==> src/rtl/argmax_unit.sv <==
// -----------------------------------------------------------------------------
// argmax_unit
//
// Purpose:
//   Reads a FEATURE_ROWS x WEIGHT_COLS matrix of signed scores from an external
//   memory and computes, for every row, the column index holding the largest
//   score. Ties resolve to the lowest column index. Results are packed into
//   argmax_out, one COL_W-bit field per row. Each committed row is announced
//   with a one-cycle wr_en pulse.
//
// Handshake:
//   The score memory has a fixed one-cycle read latency. rd_data is sampled
//   exactly one cycle after rd_en was high. There is no backpressure.
//   start is a level request. It is accepted only in IDLE. A completed pass
//   holds done=1 until start is released, so every new pass needs start to go
//   low and then high again.
//
// Ports:
//   clk        - clock, rising-edge active
//   reset      - asynchronous, active-high reset
//   start      - level request to run one classification pass
//   rd_en      - score-memory read strobe
//   rd_row     - row address of the current read (0 outside READ)
//   rd_col     - column address of the current read (0 outside READ)
//   rd_data    - signed score, valid one cycle after rd_en
//   argmax_out - packed winning index per row, row r at [r*COL_W +: COL_W]
//   wr_en      - one-cycle pulse, row result committed on the previous edge
//   wr_row     - row index qualified by wr_en
//   done       - pass complete, all argmax_out fields valid
// -----------------------------------------------------------------------------
module argmax_unit #(
    parameter int FEATURE_ROWS   = 6,
    parameter int WEIGHT_COLS    = 3,
    parameter int DOT_PROD_WIDTH = 16,
    localparam int ROW_W = $clog2(FEATURE_ROWS),
    localparam int COL_W = $clog2(WEIGHT_COLS)
) (
    input  logic                            clk,
    input  logic                            reset,
    input  logic                            start,
    output logic                            rd_en,
    output logic [ROW_W-1:0]                rd_row,
    output logic [COL_W-1:0]                rd_col,
    input  logic [DOT_PROD_WIDTH-1:0]       rd_data,
    output logic [FEATURE_ROWS*COL_W-1:0]   argmax_out,
    output logic                            wr_en,
    output logic [ROW_W-1:0]                wr_row,
    output logic                            done
);

    localparam logic [ROW_W-1:0] LAST_ROW = ROW_W'(FEATURE_ROWS - 1);
    localparam logic [COL_W-1:0] LAST_COL = COL_W'(WEIGHT_COLS - 1);

    typedef enum logic [1:0] {
        IDLE  = 2'd0,
        READ  = 2'd1,
        DRAIN = 2'd2,
        DONE  = 2'd3
    } state_t;

    state_t state;

    // One-stage delay of the read request, so the captured data is tagged with
    // the address it was read from.
    logic                      cap_valid;
    logic [ROW_W-1:0]          cap_row;
    logic [COL_W-1:0]          cap_col;

    // Running maximum of the row currently being captured.
    logic signed [DOT_PROD_WIDTH-1:0] run_max;
    logic [COL_W-1:0]                 run_idx;

    // Running max after folding in the element being captured this cycle.
    logic signed [DOT_PROD_WIDTH-1:0] next_max;
    logic [COL_W-1:0]                 next_idx;

    always_comb begin
        next_max = run_max;
        next_idx = run_idx;
        if (cap_col == '0) begin
            // First column seeds the running max unconditionally.
            next_max = $signed(rd_data);
            next_idx = '0;
        end else if ($signed(rd_data) > run_max) begin
            // Strict compare: an equal later score never displaces the
            // earlier one.
            next_max = $signed(rd_data);
            next_idx = cap_col;
        end
    end

    always_ff @(posedge clk or posedge reset) begin
        if (reset) begin
            state      <= IDLE;
            rd_en      <= 1'b0;
            rd_row     <= '0;
            rd_col     <= '0;
            cap_valid  <= 1'b0;
            cap_row    <= '0;
            cap_col    <= '0;
            run_max    <= '0;
            run_idx    <= '0;
            argmax_out <= '0;
            wr_en      <= 1'b0;
            wr_row     <= '0;
            done       <= 1'b0;
        end else begin
            // Capture stage
            cap_valid <= rd_en;
            cap_row   <= rd_row;
            cap_col   <= rd_col;
            wr_en     <= 1'b0;

            if (cap_valid) begin
                run_max <= next_max;
                run_idx <= next_idx;
                if (cap_col == LAST_COL) begin
                    // The field and the wr_en pulse become visible together,
                    // so the field is already valid while wr_en is high.
                    argmax_out[int'(cap_row) * COL_W +: COL_W] <= next_idx;
                    wr_en  <= 1'b1;
                    wr_row <= cap_row;
                end
            end

            // Sequencer
            case (state)
                IDLE: begin
                    if (start) begin
                        state  <= READ;
                        rd_en  <= 1'b1;
                        rd_row <= '0;
                        rd_col <= '0;
                    end
                end

                READ: begin
                    if (rd_col == LAST_COL) begin
                        rd_col <= '0;
                        if (rd_row == LAST_ROW) begin
                            // Final address issued; its data arrives in DRAIN.
                            state  <= DRAIN;
                            rd_en  <= 1'b0;
                            rd_row <= '0;
                        end else begin
                            rd_row <= rd_row + 1'b1;
                        end
                    end else begin
                        rd_col <= rd_col + 1'b1;
                    end
                end

                DRAIN: begin
                    state <= DONE;
                    done  <= 1'b1;
                end

                DONE: begin
                    if (!start) begin
                        state <= IDLE;
                        done  <= 1'b0;
                    end
                end

                default: begin
                    state <= IDLE;
                    rd_en <= 1'b0;
                    done  <= 1'b0;
                end
            endcase
        end
    end

endmodule

==> config.mk <==
export PLATFORM = ihp-sg13g2
export DESIGN_NAME = argmax_unit
export DESIGN_NICKNAME = d
export VERILOG_FILES = /design/src/rtl/argmax_unit.sv
export SDC_FILE = /design/constraint.sdc
export NUM_CORES = 1
export LEC_CHECK = 0
export BUFFER_PORTS_ARGS = -buffer_cell sg13g2_buf_1
export CORE_ASPECT_RATIO = 0.7
export CORE_MARGIN = 30
export CORE_UTILIZATION = 50
export DETAILED_ROUTE_END_ITERATION = 7
export PLACE_DENSITY_LB_ADDON = 0.3
export SLEW_MARGIN = 20
export SYNTH_ARGS = -nofsm -noshare
export SYNTH_HDL_FRONTEND = slang
export SYNTH_SLANG_ARGS = --single-unit
==> constraint.sdc <==
create_clock -name clk -period 2.3 [get_ports clk]
set_input_delay 0.69 -clock clk [delete_from_list [all_inputs] [get_ports clk]]
set_output_delay 0.69 -clock clk [all_outputs]
set_load 0.01 [all_outputs]
==> ihp-sg13g2_excerpts/config.mk <==
# From ihp-sg13g2/config.mk (excerpt)
# The design's config.mk overrides what is set with ?=.
export DONT_USE_CELLS += \
sg13g2_lgcp_1 \
sg13g2_sighold \
sg13g2_slgcp_1 \
sg13g2_dfrbp_2
export IO_PLACER_V ?= Metal2
export IO_PLACER_H ?= Metal3
export CORE_MARGIN ?= 17.5
export PLACE_DENSITY ?= 0.65
export MIN_ROUTING_LAYER    ?= Metal2
export MAX_ROUTING_LAYER    ?= Metal5
==> ihp-sg13g2_excerpts/tech.lef <==
# From ihp-sg13g2/lef/sg13g2_tech.lef (excerpt)
LAYER Metal1
  TYPE ROUTING ;
  DIRECTION HORIZONTAL ;
  PITCH 0.42 ;
  WIDTH 0.16 ;
END Metal1
LAYER Metal2
  TYPE ROUTING ;
  DIRECTION VERTICAL ;
  PITCH 0.48 ;
  WIDTH 0.20 ;
END Metal2
LAYER Metal3
  TYPE ROUTING ;
  DIRECTION HORIZONTAL ;
  PITCH 0.42 ;
  WIDTH 0.20 ;
END Metal3
LAYER Metal4
  TYPE ROUTING ;
  DIRECTION VERTICAL ;
  PITCH 0.48 ;
  WIDTH 0.20 ;
END Metal4
LAYER Metal5
  TYPE ROUTING ;
  DIRECTION HORIZONTAL ;
  PITCH 0.42 ;
  WIDTH 0.20 ;
END Metal5
# From ihp-sg13g2/lef/sg13g2_stdcell.lef (excerpt)
SITE CoreSite
  CLASS CORE ;
  SIZE 0.48 BY 3.78 ;
END CoreSite
==> ihp-sg13g2_excerpts/setRC.tcl <==
# From ihp-sg13g2/setRC.tcl (excerpt)
# Resistance in kohm and capacitance in pF, per um of wire. Final timing uses extracted values instead.
set_layer_rc -layer Metal2 -resistance 2.53519E-03 -capacitance 1.69121E-04
set_layer_rc -layer Metal3 -resistance 1.54329E-03 -capacitance 1.82832E-04
set_layer_rc -layer Metal4 -resistance 6.31424E-04 -capacitance 1.66454E-04
set_layer_rc -layer Metal5 -resistance 6.84051E-04 -capacitance 8.57431E-05
set_wire_rc -signal -resistance 2.07259E-03 -capacitance 1.73072E-04
set_wire_rc -clock -resistance 2.48603E-03 -capacitance 1.44812E-04
==> ihp-sg13g2_excerpts/cells.lib <==
/* An excerpt, not the whole library; the values are those that the flow read. Cells: for some kinds
   of gate, the type with the most total area after synthesis (run 1). It also covers part of the
   worst setup path after layout (run 1). Some of that path's arcs have their delay table, in full.
   Where several tables fit an arc's edges, the slowest sets its delay; tables that set no delay on
   this path are left out. Everything else is left out. */
/* ihp-sg13g2/lib/sg13g2_stdcell_typ_1p20V_25C.lib */
library (sg13g2_stdcell_typ_1p20V_25C) {
  delay_model : table_lookup;
  capacitive_load_unit (1,pf);
  leakage_power_unit : "1pW";
  time_unit : "1ns";
  voltage_unit : "1V";
  nom_temperature : 25;
  nom_voltage : 1.2;
  operating_conditions (sg13g2_stdcell_typ_1p20V_25C) {
    process : 1;
    temperature : 25;
    voltage : 1.2;
  }
  lu_table_template (TIMING_DELAY_7x7ds1) {
    variable_1 : input_net_transition;
    variable_2 : total_output_net_capacitance;
  }
  cell (sg13g2_a21oi_1) {
    area : 9.072;
    cell_leakage_power : 114.477;
    pin (Y) {
      direction : "output";
      function : "!((A1*A2)+B1)";
    }
    pin (A1) {
      direction : "input";
      capacitance : 0.00301392;
      rise_capacitance : 0.00298592;
      fall_capacitance : 0.00304192;
    }
    pin (A2) {
      direction : "input";
      capacitance : 0.00304949;
      rise_capacitance : 0.00309582;
      fall_capacitance : 0.00300316;
    }
    pin (B1) {
      direction : "input";
      capacitance : 0.00287829;
      rise_capacitance : 0.0029488;
      fall_capacitance : 0.00280779;
    }
  }
  cell (sg13g2_a21oi_2) {
    area : 14.5152;
    pin (Y) {
      direction : "output";
      function : "!((A1*A2)+B1)";
      timing () {
        related_pin : "B1";
        timing_sense : negative_unate;
        timing_type : combinational;
        when : "(A1 * !A2)";
        cell_fall (TIMING_DELAY_7x7ds1) {
          index_1 ("0.0186, 0.0966, 0.174, 0.3294, 0.6408, 1.263, 2.5074");
          index_2 ("0.001, 0.0468, 0.078, 0.1296, 0.216, 0.36, 0.6");
          values ( \
            "0.0200406, 0.0739098, 0.108519, 0.165749, 0.261548, 0.421173, 0.687107", \
            "0.0394624, 0.119988, 0.157618, 0.216028, 0.3119, 0.471491, 0.737727", \
            "0.0497939, 0.154382, 0.198627, 0.262377, 0.360806, 0.520725, 0.786384", \
            "0.0622819, 0.205823, 0.262563, 0.340039, 0.450943, 0.616969, 0.883554", \
            "0.0789811, 0.281389, 0.358929, 0.461097, 0.599113, 0.792207, 1.0768", \
            "0.099006, 0.385669, 0.496649, 0.637281, 0.824483, 1.07112, 1.41148", \
            "0.121856, 0.518817, 0.680443, 0.886036, 1.14591, 1.48727, 1.9311" \
          );
        }
      }
    }
    pin (A1) {
      direction : "input";
      capacitance : 0.00581304;
      rise_capacitance : 0.00575811;
      fall_capacitance : 0.00586796;
    }
    pin (A2) {
      direction : "input";
      capacitance : 0.00608028;
      rise_capacitance : 0.00617136;
      fall_capacitance : 0.0059892;
    }
    pin (B1) {
      direction : "input";
      capacitance : 0.00564011;
      rise_capacitance : 0.00578165;
      fall_capacitance : 0.00549856;
    }
  }
  cell (sg13g2_buf_1) {
    area : 7.2576;
    pin (X) {
      direction : "output";
      function : "A";
      timing () {
        related_pin : "A";
        timing_sense : positive_unate;
        timing_type : combinational;
        cell_rise (TIMING_DELAY_7x7ds1) {
          index_1 ("0.0186, 0.0966, 0.174, 0.3294, 0.6408, 1.263, 2.5074");
          index_2 ("0.001, 0.0234, 0.039, 0.0648, 0.108, 0.18, 0.3");
          values ( \
            "0.0497009, 0.115315, 0.158891, 0.230819, 0.350969, 0.551218, 0.884669", \
            "0.0829743, 0.149228, 0.192875, 0.26469, 0.385024, 0.585176, 0.91895", \
            "0.103788, 0.170779, 0.214343, 0.286279, 0.406452, 0.606907, 0.940268", \
            "0.132908, 0.202704, 0.246186, 0.317797, 0.437829, 0.63809, 0.971759", \
            "0.172056, 0.249008, 0.292117, 0.363637, 0.483223, 0.683356, 1.01661", \
            "0.224761, 0.315172, 0.358203, 0.429152, 0.5489, 0.747993, 1.08054", \
            "0.295565, 0.406667, 0.45348, 0.525325, 0.64542, 0.845755, 1.1786" \
          );
        }
      }
    }
    pin (A) {
      direction : "input";
      capacitance : 0.00226339;
      rise_capacitance : 0.00229273;
      fall_capacitance : 0.00223405;
    }
  }
  cell (sg13g2_dfrbpq_1) {
    area : 48.9888;
    cell_leakage_power : 510.516;
    pin (Q) {
      direction : "output";
      function : "IQ";
    }
    pin (CLK) {
      direction : "input";
      capacitance : 0.00276968;
      rise_capacitance : 0.00296935;
      fall_capacitance : 0.00253673;
    }
    pin (D) {
      direction : "input";
      capacitance : 0.00141962;
      rise_capacitance : 0.00140953;
      fall_capacitance : 0.00142972;
    }
    pin (RESET_B) {
      direction : "input";
      capacitance : 0.00508666;
      rise_capacitance : 0.00509659;
      fall_capacitance : 0.00507838;
    }
    ff (IQ,IQN) {
      clear : "RESET_B'";
      clocked_on : "CLK";
      next_state : "D";
    }
  }
  cell (sg13g2_mux2_1) {
    area : 18.144;
    cell_leakage_power : 246.339;
    pin (X) {
      direction : "output";
      function : "(!S*A0)+(S*A1)";
    }
    pin (A0) {
      direction : "input";
      capacitance : 0.00278055;
      rise_capacitance : 0.00282301;
      fall_capacitance : 0.00273808;
    }
    pin (A1) {
      direction : "input";
      capacitance : 0.00288461;
      rise_capacitance : 0.0029269;
      fall_capacitance : 0.00284232;
    }
    pin (S) {
      direction : "input";
      capacitance : 0.00505031;
      rise_capacitance : 0.00509659;
      fall_capacitance : 0.00500403;
    }
  }
  cell (sg13g2_nand2b_1) {
    area : 9.072;
    cell_leakage_power : 128.618;
    pin (Y) {
      direction : "output";
      function : "!(!A_N*B)";
    }
    pin (A_N) {
      direction : "input";
      capacitance : 0.00224218;
      rise_capacitance : 0.0022721;
      fall_capacitance : 0.00221226;
    }
    pin (B) {
      direction : "input";
      capacitance : 0.00302537;
      rise_capacitance : 0.00314371;
      fall_capacitance : 0.00290704;
    }
  }
  cell (sg13g2_nand3_1) {
    area : 9.072;
    pin (Y) {
      direction : "output";
      function : "!(A*B*C)";
      timing () {
        related_pin : "A";
        timing_sense : negative_unate;
        timing_type : combinational;
        cell_fall (TIMING_DELAY_7x7ds1) {
          index_1 ("0.0186, 0.0966, 0.174, 0.3294, 0.6408, 1.263, 2.5074");
          index_2 ("0.001, 0.0234, 0.039, 0.0648, 0.108, 0.18, 0.3");
          values ( \
            "0.0439296, 0.180243, 0.273306, 0.426913, 0.684112, 1.11264, 1.82685", \
            "0.0694206, 0.217081, 0.310674, 0.464647, 0.722055, 1.15111, 1.86538", \
            "0.0856332, 0.252329, 0.347774, 0.502035, 0.759518, 1.18809, 1.90242", \
            "0.108146, 0.311207, 0.416124, 0.575859, 0.834069, 1.2623, 1.97746", \
            "0.140848, 0.401689, 0.527262, 0.708536, 0.98259, 1.41476, 2.12781", \
            "0.187646, 0.531913, 0.692326, 0.915855, 1.23504, 1.70455, 2.43509", \
            "0.254861, 0.712685, 0.926169, 1.21319, 1.61689, 2.17871, 2.99382" \
          );
        }
      }
    }
    pin (A) {
      direction : "input";
      capacitance : 0.00287977;
      rise_capacitance : 0.00291574;
      fall_capacitance : 0.0028438;
    }
    pin (B) {
      direction : "input";
      capacitance : 0.00300949;
      rise_capacitance : 0.00311491;
      fall_capacitance : 0.00290407;
    }
    pin (C) {
      direction : "input";
      capacitance : 0.00297917;
      rise_capacitance : 0.00310025;
      fall_capacitance : 0.00285809;
    }
  }
  cell (sg13g2_o21ai_1) {
    area : 9.072;
    cell_leakage_power : 126.64;
    pin (Y) {
      direction : "output";
      function : "!((A1+A2)*B1)";
    }
    pin (A1) {
      direction : "input";
      capacitance : 0.00337155;
      rise_capacitance : 0.00346418;
      fall_capacitance : 0.00327892;
    }
    pin (A2) {
      direction : "input";
      capacitance : 0.0033406;
      rise_capacitance : 0.00352754;
      fall_capacitance : 0.00315366;
    }
    pin (B1) {
      direction : "input";
      capacitance : 0.00320963;
      rise_capacitance : 0.00329962;
      fall_capacitance : 0.00311964;
    }
  }
}
== Cells and area after synthesis (run 1), for the excerpt's cell types ==
Cells by type
  dfrbpq_1: count 49, total area 2400.5 um2
  mux2_1: count 26, total area 471.7 um2
  o21ai_1: count 21, total area 190.5 um2
  a21oi_1: count 13, total area 117.9 um2
  nand2b_1: count 13, total area 117.9 um2
  nand3_1: count 9, total area 81.6 um2
  a21oi_2: count 3, total area 43.5 um2
  other types (21): count 88, total area 865.3 um2
  all cells: count 222, total area 4289.1 um2

== Worst setup path after layout (run 1), arc by arc ==
Loads are pin plus wire capacitance. Wire resistance can move a delay away from a plain table lookup.
Launch
  kind: input port to flip-flop
  arrival at the input port: 0.6900 ns
Arcs
  buf_1: pins A->X, transitions fall->fall, input wire delay 0.0001 ns, input transition 0.0002 ns, fanout 3, load capacitance 0.0119 pF, arc delay 0.0717 ns, arrival at the output 0.7618 ns
  nor2b_1: pins B_N->Y, transitions fall->fall, input wire delay 0.0001 ns, input transition 0.0450 ns, fanout 2, load capacitance 0.0139 pF, arc delay 0.1015 ns, arrival at the output 0.8633 ns
  nor3_2: pins A->Y, transitions fall->rise, input wire delay 0.0002 ns, input transition 0.0567 ns, fanout 3, load capacitance 0.0114 pF, arc delay 0.1288 ns, arrival at the output 0.9923 ns
  nor2b_2: pins B_N->Y, transitions rise->rise, input wire delay 0.0001 ns, input transition 0.1089 ns, fanout 2, load capacitance 0.0064 pF, arc delay 0.1367 ns, arrival at the output 1.1291 ns
  nand3_1: pins A->Y, transitions rise->fall, input wire delay 0.0000 ns, input transition 0.0592 ns, fanout 1, load capacitance 0.0076 pF, arc delay 0.0991 ns, arrival at the output 1.2283 ns
  o21ai_1: pins A1->Y, transitions fall->rise, input wire delay 0.0001 ns, input transition 0.0971 ns, fanout 2, load capacitance 0.0107 pF, arc delay 0.1647 ns, arrival at the output 1.3931 ns
  a21oi_2: pins B1->Y, transitions rise->fall, input wire delay 0.0001 ns, input transition 0.1398 ns, fanout 3, load capacitance 0.0125 pF, arc delay 0.0687 ns, arrival at the output 1.4619 ns
  o21ai_1: pins A1->Y, transitions fall->rise, input wire delay 0.0001 ns, input transition 0.0724 ns, fanout 3, load capacitance 0.0122 pF, arc delay 0.1658 ns, arrival at the output 1.6278 ns
  buf_1: pins A->X, transitions rise->rise, input wire delay 0.0001 ns, input transition 0.1513 ns, fanout 7, load capacitance 0.0494 pF, arc delay 0.2368 ns, arrival at the output 1.8647 ns
  mux2_1: pins S->X, transitions rise->fall, input wire delay 0.0001 ns, input transition 0.2061 ns, fanout 1, load capacitance 0.0057 pF, arc delay 0.2134 ns, arrival at the output 2.0782 ns
End of the path
  data arrival time: 2.0783 ns
  data required time: 2.4130 ns
  path slack: 0.3347 ns

==> impl_metrics.env, run 1 <==
export IMPL_status="finished clean"
export IMPL_cap_violations=0
export IMPL_reg2reg_from="run_max[1]"
export IMPL_end_kind="register"
export IMPL_clock_sinks=49
export IMPL_io_buffers=41
export IMPL_reg2reg_depth=9
export IMPL_worst_setup_path_start_kind="primary input"
export IMPL_leakagePower_nw=245.4
export IMPL_cts_buffer_depth=2
export IMPL_combPwrFrac_pct=22.9
export IMPL_cts_max_level=3
export IMPL_drive_above_1_share_pct=5.903
export IMPL_place_gp_congestion=0.4847
export IMPL_seqPwrFrac_pct=63.9
export IMPL_overflow=0
export IMPL_synthTopCellsByArea="dfrbpq_1 (56%), mux2_1 (11%), o21ai_1 (4.4%)"
export IMPL_numCtsBuffers=9
export IMPL_n_antenna_cell=0
export IMPL_r2r_end="run_max[4]"
export IMPL_finish_utilization_pct=57.22
export IMPL_viasPerCell=5.948
export IMPL_min_from="rd_en"
export IMPL_irDropWorstVdd_uv=4404
export IMPL_cts_resized=0
export IMPL_p_sw_share_pct=24.03
export IMPL_tns_ps=0
export IMPL_cts_setup_buffers=0
export IMPL_finalPower_w=0.002595
export IMPL_cp_max_fo=7
export IMPL_die_h_microns=137.5
export IMPL_ant_nets=0
export IMPL_worstMarginPinSlew_ps=377.2
export IMPL_grt_pass1_wl_mm=11.38
export IMPL_synth_net_count=241
export IMPL_whs_path_depth=0
export IMPL_worst_setup_path_type="in -> reg"
export IMPL_yosys_warnings=1
export IMPL_vias=1713
export IMPL_coreArea_sq_um=8346
export IMPL_ys_ff_latch=49
export IMPL_root_buffer="buf_4"
export IMPL_powerDensity_nw_per_um2=543.3
export IMPL_fmax_mhz=508.8
export IMPL_ioPinCount=42
export IMPL_ctsHoldBuffers=0
export IMPL_remaining_drc_errors=0
export IMPL_dp_hpwl_mm=5.740
export IMPL_intPower_w=0.001971
export IMPL_r2r_slack_ps=650
export IMPL_grt_usage_pct=4.264
export IMPL_slew_headroom_pct=84.96
export IMPL_syn_inst=222
export IMPL_antenna_found_initial=0
export IMPL_place_area_sq_um=4607
export IMPL_syn_area_sq_um=4289
export IMPL_grt_max_degree=9
export IMPL_cp_data_required_time_ps=2410
export IMPL_grt_pass1_vias=1867
export IMPL_worst_clock_skew_ps=6.522
export IMPL_totalWireLength_mm=7.227
export IMPL_final_hold_viol_count=0
export IMPL_drt_iter0_markers=93
export IMPL_cts_tree="built"
export IMPL_finalMaxSlewViolations=0
export IMPL_crit_start="rd_data[14]"
export IMPL_final_area_sq_um=4776
export IMPL_power_switching_w=0.0006235
export IMPL_initial_core_util_pct=51.39
export IMPL_hold_class="reg -> reg"
export IMPL_synth_top_area_cell="dfrbpq_1"
export IMPL_syn2layout_area_growth_pct=11.34
export IMPL_rsz0062_at_grt="false"
export IMPL_yosysTopAreaCellShare_pct=55.97
export IMPL_crit_arrival_ps=2080
export IMPL_dieWidth_microns=170.7
export IMPL_p_clk_share_pct=13.2
export IMPL_min_period_over_period_pct=85.45
export IMPL_rows=20
export IMPL_min_period_ps=1965
export IMPL_synthDistinctLibCells=28
export IMPL_dr_pass1_iters=4
export IMPL_tap_cells=0
export IMPL_synth_seq_area_share_pct=55.97
export IMPL_hold_path_endpoint="cap_valid"
export IMPL_drv_fanout=0
export IMPL_setup_viol=0
export IMPL_wire_per_inst_microns=25.09
export IMPL_dieArea_sq_um=23470
export IMPL_final_net_count=302
export IMPL_syn_avg_cell_area_sq_um=19.32
export IMPL_clk_latency_ps=230
export IMPL_clk_pin_slew_ps=50
cell type report:
class / instances / area (sq um)
Sequential cell: 49 / 2400
Clock buffer: 9 / 130.6
Timing Repair Buffer: 52 / 377.4
Inverter: 13 / 70.76
Multi-Input combinational cell: 158 / 1758
Fill cell: 453 / 3571
Clock inverter: 7 / 38.10
synthesized netlist by cell type:
| library cell | n |
|---|---|
| buf_4 | 1 |
| nor4_2 | 1 |
| or3_1 | 1 |
| nor3_1 | 5 |
| and2_1 | 2 |
| nor2b_2 | 2 |
| nor4_1 | 2 |
| a21o_1 | 2 |
| a22oi_1 | 4 |
| nand2_1 | 14 |
| xnor2_1 | 1 |
| a21oi_2 | 3 |
| nand2b_1 | 13 |
| xor2_1 | 5 |
| nand3_1 | 9 |
| dfrbpq_1 | 49 |
| nor3_2 | 2 |
| buf_16 | 1 |
| nor2b_1 | 13 |
| and3_1 | 2 |
| a21oi_1 | 13 |
| inv_1 | 13 |
| nor2_1 | 11 |
| a221oi_1 | 2 |
| o21ai_1 | 21 |
| mux2_1 | 26 |
| nand3b_1 | 2 |
| nand4_1 | 2 |
registers in the layout (all words and copies together) (netlist names):
signal and count:
run_max 16, argmax_out 12, cap_row 3, rd_row 3
wr_row 3, cap_col 2, rd_col 2, run_idx 2
state 2, cap_valid 1, done 1, rd_en 1
wr_en 1
worst max-delay path by stage:
stage                     slack, ps    endpoint  depth (start not counted)
after CTS                       350  run_max[4]                         10
final                           330  run_max[4]                         10
after global placement          150  run_max[9]                         10
after floorplan                 440  run_max[2]                         10
after detailed placement        100  run_max[4]                         10
after global routing            170  run_max[4]                         10
logic make-up after synthesis:
family | after synthesis | synth area share (%)
compound gates | 45 | 10.49
xor+xnor | 6 | 2.031
buf+inv | 15 | 3.046
flops | 49 | 55.97
mux | 26 | 11.00
simple gates | 81 | 17.47
layout by cell type, fill, tap and decap left out:
master,synthesis,routed
a21o_1,2,2
a21oi_1,13,13
a21oi_2,3,3
a221oi_1,2,2
a22oi_1,4,4
and2_1,2,2
and3_1,2,2
buf_1,0,52
buf_4,1,9
dfrbpq_1,49,49
inv_1,13,20
mux2_1,26,26
nand2_1,14,14
nand2b_1,13,13
nand3_1,9,9
nand3b_1,2,2
nand4_1,2,2
nor2_1,11,11
nor2b_1,13,13
nor2b_2,2,2
nor3_1,5,5
nor3_2,2,2
nor4_1,2,2
nor4_2,1,1
o21ai_1,21,21
or3_1,1,1
xnor2_1,1,1
xor2_1,5,5
metal layers:
layer	routed length (microns)	global-route usage, %	vias to the layer above
Metal5	0	0	-
Metal4	53	0	0
Metal3	3491	7.654	10
Metal2	3682	9.557	763
Metal1	-	-	940
critical path: stages:
cell and delay [ps]:
buf_1 70, nor2b_1 100, nor3_2 130, nor2b_2 140, nand3_1 100, o21ai_1 160, a21oi_2 70, o21ai_1 170
buf_1 240, mux2_1 210
through the flow:
step | std cells | setup slack, ps | hold slack, ps
final | 288 | 334.7 | 255.1
after CTS | 288 | 346.1 | 256.1
after detailed placement | 272 | 98.08 | 237.9
after global routing | 288 | 172.5 | 262.3
after global placement | 272 | 149.1 | 230.6
after floorplan | 222 | 437.7 | 236.7
power groups by stage:
stage                     clock network (W)  logic [W]  registers, W
after detailed placement                  0   0.000599       0.00167
after floorplan                           0   0.000450       0.00165
final                              0.000342   0.000594       0.00166
after global placement                    0   0.000586       0.00167
after CTS                          0.000355   0.000603       0.00166
after global routing               0.000380   0.000663       0.00169
No activity file was read; power rests on OpenSTA's default activity.
==> inputs of run 2 (changes only) <==
--- a/config.mk
+++ b/config.mk
@@ -10,6 +10,7 @@
 export CORE_MARGIN = 30
 export CORE_UTILIZATION = 50
 export DETAILED_ROUTE_END_ITERATION = 7
+export MAX_ROUTING_LAYER = Metal4
 export PLACE_DENSITY_LB_ADDON = 0.3
 export SLEW_MARGIN = 20
 export SYNTH_ARGS = -nofsm -noshare
==> run 2 against run 1 <==
Compared with the run above: clock power is essentially flat; hold slack about the same; cell count did not move; fmax up 0.47%; final area unchanged; clock-buffer cell count did not move; critical path depth stayed put; sequential power about the same.
==> impl_metrics.env, run 2 (same netlist as run 1, synthesis figures left out) <==
export IMPL_final_net_count=302
export IMPL_largest_reg_flops=16
export IMPL_worst_setup_path_start_kind="primary input"
export IMPL_antenna_found_initial=0
export IMPL_end_kind="register"
export IMPL_worstMarginPinSlew_ps=377.3
export IMPL_totalWireLength_mm=7.250
export IMPL_multi_input_comb_area_sq_um=1758
export IMPL_cts_buffer_depth=2
export IMPL_ctsHoldBuffers=0
export IMPL_crit_chain="buf_1 -> nor2b_1 -> nor3_2 -> nor2b_2 -> nand3_1 -> o21ai_1 -> a21oi_2 -> o21ai_1 -> buf_1 -> mux2_1"
export IMPL_dr_pass1_iters=4
export IMPL_cp_data_required_time_ps=2410
export IMPL_cts_tree="built"
export IMPL_numCtsBuffers=9
export IMPL_cp_max_fo=7
export IMPL_initial_core_util_pct=51.39
export IMPL_cp_slowest_stage_delay_ps=240
export IMPL_setup_viol=0
export IMPL_fmax_mhz=511.2
export IMPL_overflow=0
export IMPL_cts_resized=0
export IMPL_drt_iter0_markers=73
export IMPL_reg_top3="run_max (16), argmax_out (12)"
export IMPL_cap_violations=0
export IMPL_io_buffers=41
export IMPL_drive_above_1_share_pct=5.903
export IMPL_tap_cells=0
export IMPL_rows=20
export IMPL_clk_latency_ps=230
export IMPL_die_h_microns=137.5
export IMPL_wire_per_inst_microns=25.17
export IMPL_root_buffer="buf_4"
export IMPL_cts_setup_buffers=0
export IMPL_cts_max_level=3
export IMPL_grt_util_metal2_pct=9.576
export IMPL_coreArea_sq_um=8346
export IMPL_min_period_over_period_pct=85.05
export IMPL_tns_ps=0
export IMPL_clock_sinks=49
export IMPL_status="finished clean"
export IMPL_top_register="run_max"
export IMPL_metal3_usage_pct=7.640
export IMPL_clk_pin_slew_ps=50
export IMPL_syn2layout_area_growth_pct=11.34
export IMPL_powerDensity_nw_per_um2=543.2
export IMPL_finalMaxSlewViolations=0
export IMPL_metal4_usage_pct=0
export IMPL_place_gp_congestion=0.5960
export IMPL_min_period_ps=1956
export IMPL_crit_arrival_ps=2070
export IMPL_most_common_layout_cells="buf_1 (52), dfrbpq_1 (49), mux2_1 (26), o21ai_1 (21), inv_1 (20)"
export IMPL_final_common_cell="buf_1"
export IMPL_irDropWorstVdd_uv=4408
export IMPL_slew_headroom_pct=84.95
export IMPL_vias=1704
export IMPL_grt_usage_pct=5.883
export IMPL_final_hold_viol_count=0
export IMPL_dieArea_sq_um=23470
export IMPL_viasPerCell=5.917
export IMPL_finalPower_w=0.002594
export IMPL_ioPinCount=42
export IMPL_grt_pass1_wl_mm=11.40
export IMPL_n_antenna_cell=0
export IMPL_nFillCells=453
export IMPL_grt_max_degree=9
export IMPL_remaining_drc_errors=0
export IMPL_grt_pass1_vias=1877
export IMPL_leakagePower_nw=245.4
export IMPL_top_usage_layer="Metal2"
export IMPL_drv_fanout=0
export IMPL_worst_clock_skew_ps=4.932
export IMPL_regArea_sq_um=2400
export IMPL_ant_nets=0
export IMPL_rsz0062_at_grt="false"
export IMPL_cp_slowest_cell="buf_1"
export IMPL_worst_setup_path_type="in -> reg"
export IMPL_hold_class="reg -> reg"
export IMPL_dp_hpwl_mm=5.740
export IMPL_dieWidth_microns=170.7
-- run 2: cell counts in the layout (fill, tap and decap cells not counted) --
No cell type changed its count.
-- run 2: per-stage QoR --
step	hold WS (ps)	util, %	instance area [sq um]	worst slack [ps]	std cells
final	255.1	57.22	4776	343.8	288
after global routing	263.9	57.22	4776	172.9	288
after detailed placement	237.9	55.20	4607	98.08	272
after global placement	230.6	55.20	4607	149.1	272
after CTS	256.1	57.22	4776	346.1	288
after floorplan	236.7	-	4289	437.7	222
-- run 2: path summary, 6_finish.rpt --
| kind | from | endpoint | slack, ps | cells after the start |
|---|---|---|---|---|
| worst max-delay path | rd_data[14] | run_max[4] | 340 | 10 |
| worst min-delay path | rd_en | cap_valid | 260 | 0 |
| worst max register to register | run_max[1] | run_max[4] | 660 | 9 |
| worst min register to register | rd_en | cap_valid | 260 | 0 |
| max in group asynchronous | reset | cap_row[1] | 1060 | 4 |
| min in group asynchronous | reset | run_max[8] | 720 | 2 |
-- run 2: report_power, final --
group / internal (W) / switching (W) / total (W)
Combinational: 0.000312 / 0.000283 / 0.000595
Sequential: 0.00151 / 0.000153 / 0.00166
Clock: 0.000153 / 0.000187 / 0.000341
Total: 0.00197 / 0.000623 / 0.00259
-- run 2: area by class of cell --
cell class / instances / area share [%]
clock inverter: 7 / 0.7979
clock buffer: 9 / 2.736
multi-input combinational: 158 / 36.82
sequential: 49 / 50.27
timing repair buffer: 52 / 7.903
inverter: 13 / 1.482
-- run 2: worst max-delay path, delay by kind of cell --
kind	cells	cell delay, ps
and+or+nand+nor	4	460
muxes	1	220
AOI/OAI and AO/OA	3	390
buffers and inverters	2	310
-- run 2: routing by layer --
| layer | vias up | share of wire, % | wire length, microns |
|---|---|---|---|
| Metal5 | - | 0 | 0 |
| Metal3 | 7 | 48 | 3487 |
| Metal4 | 0 | 0.25 | 18 |
| Metal2 | 757 | 52 | 3745 |
| Metal1 | 940 | - | - |
==> inputs of run 3 (changes only) <==
--- a/config.mk
+++ b/config.mk
@@ -6,9 +6,11 @@
 export NUM_CORES = 1
 export LEC_CHECK = 0
 export BUFFER_PORTS_ARGS = -buffer_cell sg13g2_buf_1
+export CELL_PAD_IN_SITES_DETAIL_PLACEMENT = 0
+export CELL_PAD_IN_SITES_GLOBAL_PLACEMENT = 2
 export CORE_ASPECT_RATIO = 0.7
 export CORE_MARGIN = 30
-export CORE_UTILIZATION = 50
+export CORE_UTILIZATION = 25
 export DETAILED_ROUTE_END_ITERATION = 7
 export MAX_ROUTING_LAYER = Metal4
 export PLACE_DENSITY_LB_ADDON = 0.3
==> run 3 against run 2 <==
Compared with the run above: combinational power rose by 1%; clock skew fell by 1.4 ps; fmax fell by 3.4%; cell count is 0.35% higher; hold slack got worse by 7.5 ps; via count grew 2.7%; critical path depth unchanged; non-clock buffer count rose by 1; flip-flop and latch count unchanged; final area rose by 2.1%; largest power group unchanged.
==> impl_metrics.env, run 3 (same netlist as run 1, synthesis figures left out) <==
export IMPL_coreArea_sq_um=16510
export IMPL_min_period_ps=2025
export IMPL_rows=28
export IMPL_dieArea_sq_um=36730
export IMPL_status="finished clean"
export IMPL_r2r_end="run_max[12]"
export IMPL_ctsHoldBuffers=0
export IMPL_final_common_cell="buf_1"
export IMPL_dp_hpwl_mm=6.455
export IMPL_grt_pass1_wl_mm=12.91
export IMPL_clk_pin_slew_ps=30
export IMPL_clock_sinks=49
export IMPL_worst_setup_path_type="in -> reg"
export IMPL_cap_violations=0
export IMPL_top_register="run_max"
export IMPL_grt_max_degree=9
export IMPL_vias=1750
export IMPL_cts_setup_buffers=0
export IMPL_crit_arrival_ps=2080
export IMPL_grt_usage_pct=4.354
export IMPL_most_common_layout_cells="buf_1 (50), dfrbpq_1 (49), mux2_1 (26), o21ai_1 (21), inv_1 (20)"
export IMPL_drt_iter0_markers=58
export IMPL_powerDensity_nw_per_um2=572.1
export IMPL_antenna_found_initial=0
export IMPL_cp_data_required_time_ps=2360
export IMPL_root_buffer="buf_8"
export IMPL_leakagePower_nw=746.6
export IMPL_cts_resized=0
export IMPL_cp_max_fo=6
export IMPL_min_from="rd_en"
export IMPL_n_antenna_cell=0
export IMPL_wl_metal4_microns=5
export IMPL_dp_cells=273
export IMPL_ant_nets=0
export IMPL_initial_core_util_pct=25.98
export IMPL_setup_viol=0
export IMPL_crit_start="rd_data[14]"
export IMPL_hold_class="reg -> reg"
export IMPL_dr_wl_metal3_mm=4.438
export IMPL_reg2reg_depth=9
export IMPL_drv_fanout=0
export IMPL_viasPerCell=6.055
export IMPL_dieWidth_microns=216.6
export IMPL_drive_above_1_share_pct=6.920
export IMPL_syn2layout_area_growth_pct=13.66
export IMPL_final_hold_viol_count=0
export IMPL_irDropWorstVdd_uv=2371
export IMPL_slew_headroom_pct=84.60
export IMPL_hold_slack_ps=247.6
export IMPL_worst_setup_path_start_kind="primary input"
export IMPL_clk_latency_ps=170
export IMPL_tap_cells=0
export IMPL_tns_ps=0
export IMPL_min_period_over_period_pct=88.03
export IMPL_cts_tree="built"
export IMPL_worst_clock_skew_ps=3.571
export IMPL_rsz0062_at_grt="false"
export IMPL_grt_pass1_vias=2028
export IMPL_numCtsBuffers=9
export IMPL_cts_max_level=3
export IMPL_place_gp_congestion=0.6169
export IMPL_wl_metal2_mm=3.714
export IMPL_worstMarginPinSlew_ps=386.2
export IMPL_final_net_count=303
export IMPL_finalMaxSlewViolations=0
export IMPL_r2r_slack_ps=670
export IMPL_instances_no_fill=289
export IMPL_cp_endpoint="run_max[12]"
export IMPL_fmax_mhz=493.9
export IMPL_ioPinCount=42
export IMPL_io_buffers=41
export IMPL_cts_buffer_depth=2
export IMPL_totalWireLength_mm=8.158
export IMPL_remaining_drc_errors=0
export IMPL_largest_reg_flops=16
export IMPL_end_kind="register"
export IMPL_reg_top3="run_max (16), argmax_out (12)"
export IMPL_die_h_microns=169.6
export IMPL_wire_per_inst_microns=28.23
export IMPL_reg2reg_from="run_max[13]"
export IMPL_dr_pass1_iters=4
export IMPL_overflow=0
## run 3: cell types whose count changed in the layout (fill, tap and decap cells not counted), sizes merged
cell  before  now
buf       61   62
## run 3: power breakdown
| group | internal (W) | switching, W |
|---|---|---|
| registers | 0.00151 | 0.000155 |
| logic | 0.000314 | 0.000289 |
| clock network | 0.000297 | 0.000223 |
## run 3: area by class of cell
type,instances,area [sq um]
clock buffers,9,212.3
clock inverters,7,38.10
fillers,1117,11640
inverters,13,70.76
multi-input cells,158,1758
flip-flops and latches,49,2400
repair buffers,53,395.5
## run 3: worst min path at each step
stage           endpoint  slack, ps  depth (start not counted)
3_3_place_gp   cap_valid        240                          0
4_1_cts        cap_valid        250                          0
3_5_place_dp   cap_valid        240                          0
6_report       cap_valid        250                          0
2_1_floorplan  cap_valid        240                          0
5_1_grt        cap_valid        270                          0
## run 3: critical path: stages
cell	delay (ps)
buf_1	70
nor2b_1	90
nor3_2	140
nor2b_2	140
nand3_1	90
o21ai_1	160
a21oi_2	70
o21ai_1	240
buf_2	210
mux2_1	180
## run 3: stage by stage
step / setup WS (ps) / instance area, sq um / utilization, % / total power [W]
after floorplan: 437.7 / 4289 / - / 0.002103
after global placement: 62.62 / 4625 / 28.01 / 0.002303
after detailed placement: 49.10 / 4625 / 28.01 / 0.002297
after CTS: 242.2 / 4875 / 29.53 / 0.002833
after global routing: 105.3 / 4875 / 29.53 / 0.002948
final: 275.3 / 4875 / 29.53 / 0.002789
## run 3: metal layers
metal   share of wire (%)  track usage, %  vias up
Metal5                  0               -        -
Metal4              0.061               0        0
Metal3                 54           6.097        2
Metal2                 46           6.439      801
Metal1                  -               -      947
